`src/rtl/serial_pkg.sv`:
```
// Shared definitions for the bit-serial subtractor: FSM encoding and default width.
package serial_pkg;

   localparam int unsigned DEFAULT_WIDTH = 8;

   localparam logic [1:0] ST_IDLE  = 2'd0;
   localparam logic [1:0] ST_SHIFT = 2'd1;
   localparam logic [1:0] ST_DONE  = 2'd2;

endpackage

```
`src/rtl/full_subtractor.sv`:
```
// One-bit full subtractor: x - y - z, producing difference and borrow-out.
module full_subtractor (
   input  logic x,
   input  logic y,
   input  logic z,
   output logic difference,
   output logic borrow
);

   assign difference = x ^ y ^ z;
   assign borrow     = (~x & y) | (~(x ^ y) & z);

endmodule

```
`src/rtl/serial_subtractor.sv`:
```
// Bit-serial unsigned subtractor: computes (a - b) mod 2^WIDTH one bit per cycle, LSB first.
module serial_subtractor
   import serial_pkg::*;
#(
   parameter int unsigned WIDTH = DEFAULT_WIDTH
) (
   input  logic             clock,
   input  logic             reset,
   input  logic             start,
   input  logic [WIDTH-1:0] a,
   input  logic [WIDTH-1:0] b,
   output logic             busy,
   output logic             done,
   output logic [WIDTH-1:0] difference,
   output logic             borrow
);

   localparam int unsigned CW = $clog2(WIDTH + 1);

   logic [1:0]       r_state;
   logic [1:0]       w_state_nx;
   logic [WIDTH-1:0] r_a_sr;
   logic [WIDTH-1:0] r_b_sr;
   logic [WIDTH-2:0] r_res;
   logic [CW-1:0]    r_cnt;
   logic             r_bw;
   logic             r_busy;
   logic             r_done;
   logic [WIDTH-1:0] r_diff;
   logic             r_borrow;
   logic             w_dbit;
   logic             w_bout;
   logic             w_last;
   logic [WIDTH-1:0] w_cat;

   full_subtractor u_fs (
      .x          (r_a_sr[0]),
      .y          (r_b_sr[0]),
      .z          (r_bw),
      .difference (w_dbit),
      .borrow     (w_bout)
   );

   assign w_last = (r_cnt == CW'(WIDTH - 1));
   // New difference bit enters at the MSB; after WIDTH shifts bit 0 sits at the LSB.
   assign w_cat  = {w_dbit, r_res};

   always_ff @(posedge clock or posedge reset) begin
      if (reset) r_state <= ST_IDLE;
      else       r_state <= w_state_nx;
   end

   always_comb begin
      w_state_nx = r_state;
      case (r_state)
         ST_IDLE:  if (start)  w_state_nx = ST_SHIFT;
         ST_SHIFT: if (w_last) w_state_nx = ST_DONE;
         ST_DONE:  w_state_nx = ST_IDLE;
         default:  w_state_nx = ST_IDLE;
      endcase
   end

   always_ff @(posedge clock or posedge reset) begin
      if (reset) begin
         r_a_sr   <= '0;
         r_b_sr   <= '0;
         r_res    <= '0;
         r_cnt    <= '0;
         r_bw     <= 1'b0;
         r_busy   <= 1'b0;
         r_done   <= 1'b0;
         r_diff   <= '0;
         r_borrow <= 1'b0;
      end else begin
         r_busy <= (w_state_nx == ST_SHIFT);
         r_done <= (r_state == ST_SHIFT) && w_last;
         case (r_state)
            ST_IDLE: begin
               if (start) begin
                  r_a_sr <= a;
                  r_b_sr <= b;
                  r_res  <= '0;
                  r_bw   <= 1'b0;
                  r_cnt  <= '0;
               end
            end
            ST_SHIFT: begin
               r_a_sr <= r_a_sr >> 1;
               r_b_sr <= r_b_sr >> 1;
               r_res  <= w_cat[WIDTH-1:1];
               r_bw   <= w_bout;
               r_cnt  <= r_cnt + CW'(1);
               if (w_last) begin
                  r_diff   <= w_cat;
                  r_borrow <= w_bout;
               end
            end
            default: ;
         endcase
      end
   end

   assign busy       = r_busy;
   assign done       = r_done;
   assign difference = r_diff;
   assign borrow     = r_borrow;

endmodule

```
`config.mk`:
```
export PLATFORM = ihp-sg13g2
export DESIGN_NAME = serial_subtractor
export DESIGN_NICKNAME = d
export VERILOG_FILES = /design/src/rtl/serial_pkg.sv /design/src/rtl/full_subtractor.sv /design/src/rtl/serial_subtractor.sv
export SDC_FILE = /design/constraint.sdc
export NUM_CORES = 1
export LEC_CHECK = 0
export BUFFER_PORTS_ARGS = -buffer_cell sg13g2_buf_2
export CORE_MARGIN = 20
export CORE_UTILIZATION = 24
export DETAILED_ROUTE_END_ITERATION = 7
export SLEW_MARGIN = 20
export SYNTH_ARGS = -nofsm -noshare
export SYNTH_HDL_FRONTEND = slang
export SYNTH_SLANG_ARGS = --single-unit
```
`constraint.sdc`:
```
create_clock -name clock -period 1.81 [get_ports clock]
set_input_delay 0.2715 -clock clock [delete_from_list [all_inputs] [get_ports clock]]
set_output_delay 0.2715 -clock clock [all_outputs]
set_load 0.02 [all_outputs]
```
==> results of run 1 <==
-- sequential cells by signal, summed over array words and instances, names as in the netlist --
name / flops
borrow: 1
busy: 1
difference: 8
done: 1
r_a_sr: 8
r_b_sr: 8
r_bw: 1
r_cnt: 4
r_res: 7
-- layer usage --
metal / vias to the layer above / wire length, µm / global-route usage
Metal1: 588 / - / -
Metal2: 483 / 2460 / 0.06989
Metal3: 6 / 2339 / 0.04934
Metal4: 0 / 29 / 0
Metal5: - / 0 / 0
-- power by group --
part           switching, mW  internal, mW  total, mW
sequential             0.149          1.70       1.85
clock                  0.183         0.184      0.367
combinational          0.384         0.510      0.895
-- kinds of logic after synthesis --
logic type / after synthesis
DFF: 39
muxes: 36
AOI/OAI and AO/OA: 21
buffers and inverters: 20
and+or+nand+nor: 14
xor gates and xnor gates: 2
-- stage by stage --
| step | hold slack [ns] | total power, mW | util | cells | cell area, µm² |
|---|---|---|---|---|---|
| floorplan | 0.2713 | 2.584 | - | 132 | 3121 |
| global placement | 0.2926 | 2.760 | 0.2721 | 169 | 3393 |
| detailed placement | 0.2890 | 2.776 | 0.2721 | 169 | 3393 |
| CTS | 0.2096 | 3.144 | 0.2830 | 179 | 3529 |
| global route | 0.2148 | 3.275 | 0.2830 | 179 | 3529 |
| finish | 0.2266 | 3.107 | 0.2830 | 179 | 3529 |
-- worst register-to-register path, stage delays in order, from the launching register on --
cell      delay (ns)
dfrbpq_1        0.22
nand2b_2        0.15
buf_1           0.18
buf_1           0.25
mux2_1          0.21
mux2_1          0.11
-- final cells by class --
class                           instances  area, µm²  area share
Timing Repair Buffer                   43      375.6      0.1064
Sequential cell                        39       1911      0.5414
Clock inverter                          1      5.443    0.001542
Multi-Input combinational cell         73       1031      0.2920
Clock buffer                            9      130.6     0.03702
Inverter                               14      76.20     0.02159
-- how the worst max path moves through the flow --
stage,endpoint,depth (start not counted)
global placement,r_b_sr[3],5
CTS,r_b_sr[3],5
detailed placement,r_b_sr[3],5
global route,r_b_sr[1],5
finish,r_b_sr[3],5
floorplan,borrow,1
-- Yosys cell counts (all sizes together) --
| cell | count |
|---|---|
| dfrbpq | 39 |
| mux2 | 36 |
| inv | 14 |
| a22oi | 9 |
| o21ai | 8 |
| buf | 6 |
| a21oi | 3 |
| nand2b | 3 |
| nor2 | 3 |
| nand2 | 2 |
| nand3 | 2 |
| nor3 | 2 |
| xnor2 | 2 |
| a21o | 1 |
| and3 | 1 |
| nor2b | 1 |
==> summary.txt, run 1 <==
Outcome
  • Status: finished, final reports clean

Synthesis
  • Main combinational cell family by area after synthesis: multiplexers
  • Avg Cell Area, Syn: around 24 µm²
  • Area contributors post-synth: dfrbpq_1 (61%), mux2_1 (21%), a22oi_1 (3.1%)
  • XOR/XNOR Fraction of Synth Area: 0.009303
  • Synthesized Nets: 151
  • Synth top area share: 0.6123
  • Sequential element share of the synthesized area: 0.6123
  • Yosys warning total: 1
  • Synth cell types: 21
  • Compound-cell area share of the yosys netlist: 0.06734
  • Register bit total from synthesis: 39
  • Fraction of synthesized area in multiplexers: 0.2093
  • Instance count of the mapped netlist: approximately 130
  • Post-Syn Area: 3121 µm²
  • Area leader, netlist: dfrbpq_1
  • Simple-Gate Fraction of Synth Area: 0.04419

Global route
  • Initial antenna violation count: 0
  • First-pass GRT wire length: 7.322 mm
  • Vias in the first global route: 1132
  • GRT Util Overall: 0.02922
  • Largest net degree at the start of global routing: 9
  • Grt total ovfl: 0

Clock network
  • Clock buffer count from CTS: 9
  • CTS root buffer: buf_4
  • Hold_buf cts: 0
  • H-tree Lvls: 3
  • Post-CTS sizing: 0
  • Worst-Skew Late Latency: between 0.2 and 0.25 ns
  • Clk sinks: 39
  • Maximum root-to-sink buffer count: 2
  • Reg clk slew, reported paths: 0.04 ns
  • TritonCTS clock tree: built
  • Post-CTS setup buffer count: 0

Setup path
  • Worst Path Arrival: roughly 1.4 ns
  • Worst R2R Path Depth: 5
  • Crit path capture type: register
  • Max incr delay on CP: 0.25 ns
  • Buf/Inv on CP: 2
  • Reg2reg start: done
  • Crit path from: done
  • Slowest cell on crit path: buf_1
  • Startpoint type of the worst setup path: register
  • CP Max Fanout: 8
  • Reg2reg end: r_b_sr[3]
  • Delay-heaviest family, CP: buffers and inverters
  • Worst endpoint required time: ~1.9 ns
  • CP Class: register to register
  • Cells along the critical path: nand2b_2, buf_1, buf_1, mux2_1, mux2_1
  • Reg-to-reg slack, setup: between 0.5 and 0.6 ns

Route
  • Drt drc: 0
  • DR vias/cell: between 6 and 7
  • Final wirelength: between 4 and 5 mm
  • Initial DRT Pass Iterations: 4
  • Routed WL per cell: around 27 µm
  • Post-route ant nets: 0
  • Via count: 1077
  • 1st-iter DRT viols: 54

Pwr
  • Leak Pwr: ~570 nW
  • Power per cell area: 880.5 nW/µm²
  • Worst VDD drop: about 3.2 mV

Timing
  • Final hold vios: 0
  • Final Max Tran Viols: 0
  • RSZ-0062 raised after global routing: false
  • Final worst-path cycle share: 0.6864
  • Final setup viols: 0
  • Relative slew slack: 0.9105
  • Pins over their fanout limit: 0
  • Achievable frequency: approximately 800 MHz
  • Post-layout min period: 1.242 ns
  • Skew final: 0.005041 ns
  • Setup TNS: 0 ns
  • Worst-Margin Slew: roughly 0.22 ns
  • PnR worst setup slack: around 0.57 ns

Layout
  • Layout cell share with drive strength beyond 1: 0.2458
  • Most common cell after layout, fill and taps aside: dfrbpq_1
  • Fillcell total: 851
  • Antenna cell count: 0
  • Most frequent cells in the layout: dfrbpq_1 (39), mux2_1 (36), buf_2 (31)
  • Nets: 199
  • Area grow syn2layout: 13.08%

Placed design
  • Pre-CTS WS: between 0.5 and 0.6 ns
  • GP Congestion: between 0.4 and 0.5
  • Hpwl dp: 3.734 mm
  • # port buffers: 29

Floorplan
  • Die height: between 150 and 200 µm
  • Tap cells: 0
  • # rows: 29
  • Die width: roughly 150 µm
  • I/O Pins: 30
  • Core Region: 12470 µm²
  • Initial Util: 0.2503
  • Die area: ~24000 µm²

Hold path
  • HP Start: b[7]
  • Worst hold endpoint: r_b_sr[7]
  • Hold WC Path Type: input port to register
  • Min-Delay Path Depth: 3

Run
  • Max Cap Viol: 0
No activity file was read; power rests on OpenSTA's default activity.
==> run 2: changes to the inputs <==
==> constraint.sdc (replaced) <==
create_clock -name clock -period 1.29 [get_ports clock]
set_input_delay 0.1935 -clock clock [delete_from_list [all_inputs] [get_ports clock]]
set_output_delay 0.1935 -clock clock [all_outputs]
set_load 0.02 [all_outputs]
==> run 2 against run 1 <==
Against the previous run:
- fmax increased by 15%
- final area increased by 1.2%
- first-iteration DRC count down 44%
- count of clock-buffer cells in the layout unchanged
- critical endpoint is now borrow
- highest routed layer unchanged
==> summary.txt, run 2 (synthesis gave the netlist of run 1 again) <==
Global route
  • Vias in the first global route: 1170
  • Initial antenna violation count: 0
  • Largest net degree at the start of global routing: 9
  • GRT Util Overall: 0.03094
  • Grt total ovfl: 0
  • First-pass GRT wire length: between 7 and 8 mm

Pwr
  • Int Pwr: approximately 3.4 mW
  • Worst VDD drop: ~11 mV
  • Leak Pwr: 571.3 nW
  • Clock power share: 0.118
  • Sw Share: 0.2322
  • Net Sw Power: 1.019 mW
  • Share of power burned in registers: 0.591
  • Comb power frac: 0.291
  • Power per cell area: around 1200 nW/µm²

Timing
  • Hold_ws: between 0.1 and 0.15 ns
  • Final setup viols: 0
  • Relative slew slack: 0.8688
  • Final hold vios: 0
  • Worst-Margin Slew: roughly 0.33 ns
  • Pins over their fanout limit: 0
  • Achievable frequency: roughly 930 MHz
  • Skew final: 0.004352 ns
  • RSZ-0062 raised after global routing: false
  • Final worst-path cycle share: 0.8343
  • Setup TNS: 0 ns
  • PnR worst setup slack: 0.2138 ns
  • Final Max Tran Viols: 0
  • Post-layout min period: approximately 1.1 ns

Floorplan
  • Core Region: about 12000 µm²
  • Die width: ~150 µm
  • Die height: between 150 and 200 µm
  • Tap cells: 0
  • Die area: 23730 µm²
  • # rows: 29
  • I/O Pins: 30
  • Initial Util: 0.2503

Route
  • WL Metal3: approximately 2.3 mm
  • DR vias/cell: around 5.8
  • Post-route ant nets: 0
  • Drt drc: 0
  • Via count: ~1000
  • Routed Metal2 length: roughly 2.7 mm
  • Initial DRT Pass Iterations: 3
  • Max layer used: Metal4
  • WL Metal4: 2 µm
  • Final wirelength: ~5.1 mm
  • Routed WL per cell: around 28 µm
  • 1st-iter DRT viols: 30

Setup path
  • Worst R2R Path Depth: 5
  • CP Max Fanout: 8
  • Worst Path Arrival: roughly 1.2 ns
  • CP Class: register to register
  • Crit path capture type: register
  • Startpoint type of the worst setup path: register
  • Worst endpoint required time: 1.38 ns

Layout
  • Multi-input logic area: 1031 µm²
  • Post-route insts no fill: 180
  • Nets: 200
  • Area grow syn2layout: 14.42%
  • Register area: around 1900 µm²
  • Most common cell after layout, fill and taps aside: dfrbpq_1
  • Most frequent cells in the layout: dfrbpq_1 (39), mux2_1 (36), buf_2 (32)
  • Fin util: 0.2863
  • Layout cell share with drive strength beyond 1: 0.2611
  • Antenna cell count: 0
  • Fillcell total: 843

Clock network
  • Clock buffer count from CTS: 9
  • CTS root buffer: buf_4
  • H-tree Lvls: 3
  • Worst-Skew Late Latency: between 0.2 and 0.25 ns
  • Hold_buf cts: 0
  • Post-CTS setup buffer count: 0
  • Maximum root-to-sink buffer count: 2
  • Post-CTS sizing: 0
  • Reg clk slew, reported paths: around 0.040 ns
  • Clk sinks: 39
  • TritonCTS clock tree: built

Run
  • Max Cap Viol: 0

Outcome
  • Status: finished, final reports clean

Hold path
  • Min-Delay Path Depth: 3
  • Hold WC Path Type: input port to register

Placed design
  • GP Congestion: between 0.4 and 0.5
  • Pre-CTS WS: ~0.23 ns
  • Placed Cells: 170
  • Hpwl dp: ~3.9 mm
  • # port buffers: 29
[run 2: changes by cell type in the layout (fill, tap and decap cells not counted)]
cell,delta
buf_1,-2
buf_8,+2
buf_2,+1
[run 2: power groups by stage]
| stage | Combinational, mW | Sequential, mW | Clock (mW) |
|---|---|---|---|
| 4_1_cts | 1.30 | 2.60 | 0.539 |
| 3_3_place_gp | 1.27 | 2.61 | 0 |
| 6_report | 1.28 | 2.59 | 0.518 |
| 2_1_floorplan | 0.986 | 2.64 | 0 |
| 3_5_place_dp | 1.29 | 2.62 | 0 |
| 5_1_grt | 1.41 | 2.63 | 0.580 |
[run 2: final timing paths]
check,from,to,slack (ns)
hold / removal,b[7],r_b_sr[7],0.14
setup reg to reg,r_cnt[0],borrow,0.21
hold reg to reg,r_cnt[2],r_cnt[2],0.30
min in group asynchronous,reset,done,0.35
setup / recovery,r_cnt[0],borrow,0.21
max in group asynchronous,reset,difference[2],0.63
[run 2: metal layers]
metal | vias up | track usage
Metal1 | 593 | -
Metal2 | 451 | 0.07531
Metal3 | 2 | 0.05125
Metal4 | 0 | 0
Metal5 | - | 0
[run 2: through the flow]
stage	cell area, µm²	power, mW
2_1_floorplan	3121	3.625
3_3_place_gp	3435	3.887
6_report	3571	4.388
3_5_place_dp	3435	3.917
4_1_cts	3571	4.445
5_1_grt	3571	4.620
[run 2: layout make-up]
class / instances / area share
clock buffer: 9 / 0.03659
inverter: 14 / 0.02134
multi-input combinational: 73 / 0.2886
sequential: 39 / 0.5351
timing repair buffer: 44 / 0.1169
clock inverter: 1 / 0.001524
[run 2: critical path, stage by stage, from the launching register on]
cell and delay (ns):
dfrbpq_1 0.24, nand3_1 0.17, nor3_2 0.23, buf_8 0.15, inv_1 0.05, o21ai_1 0.09
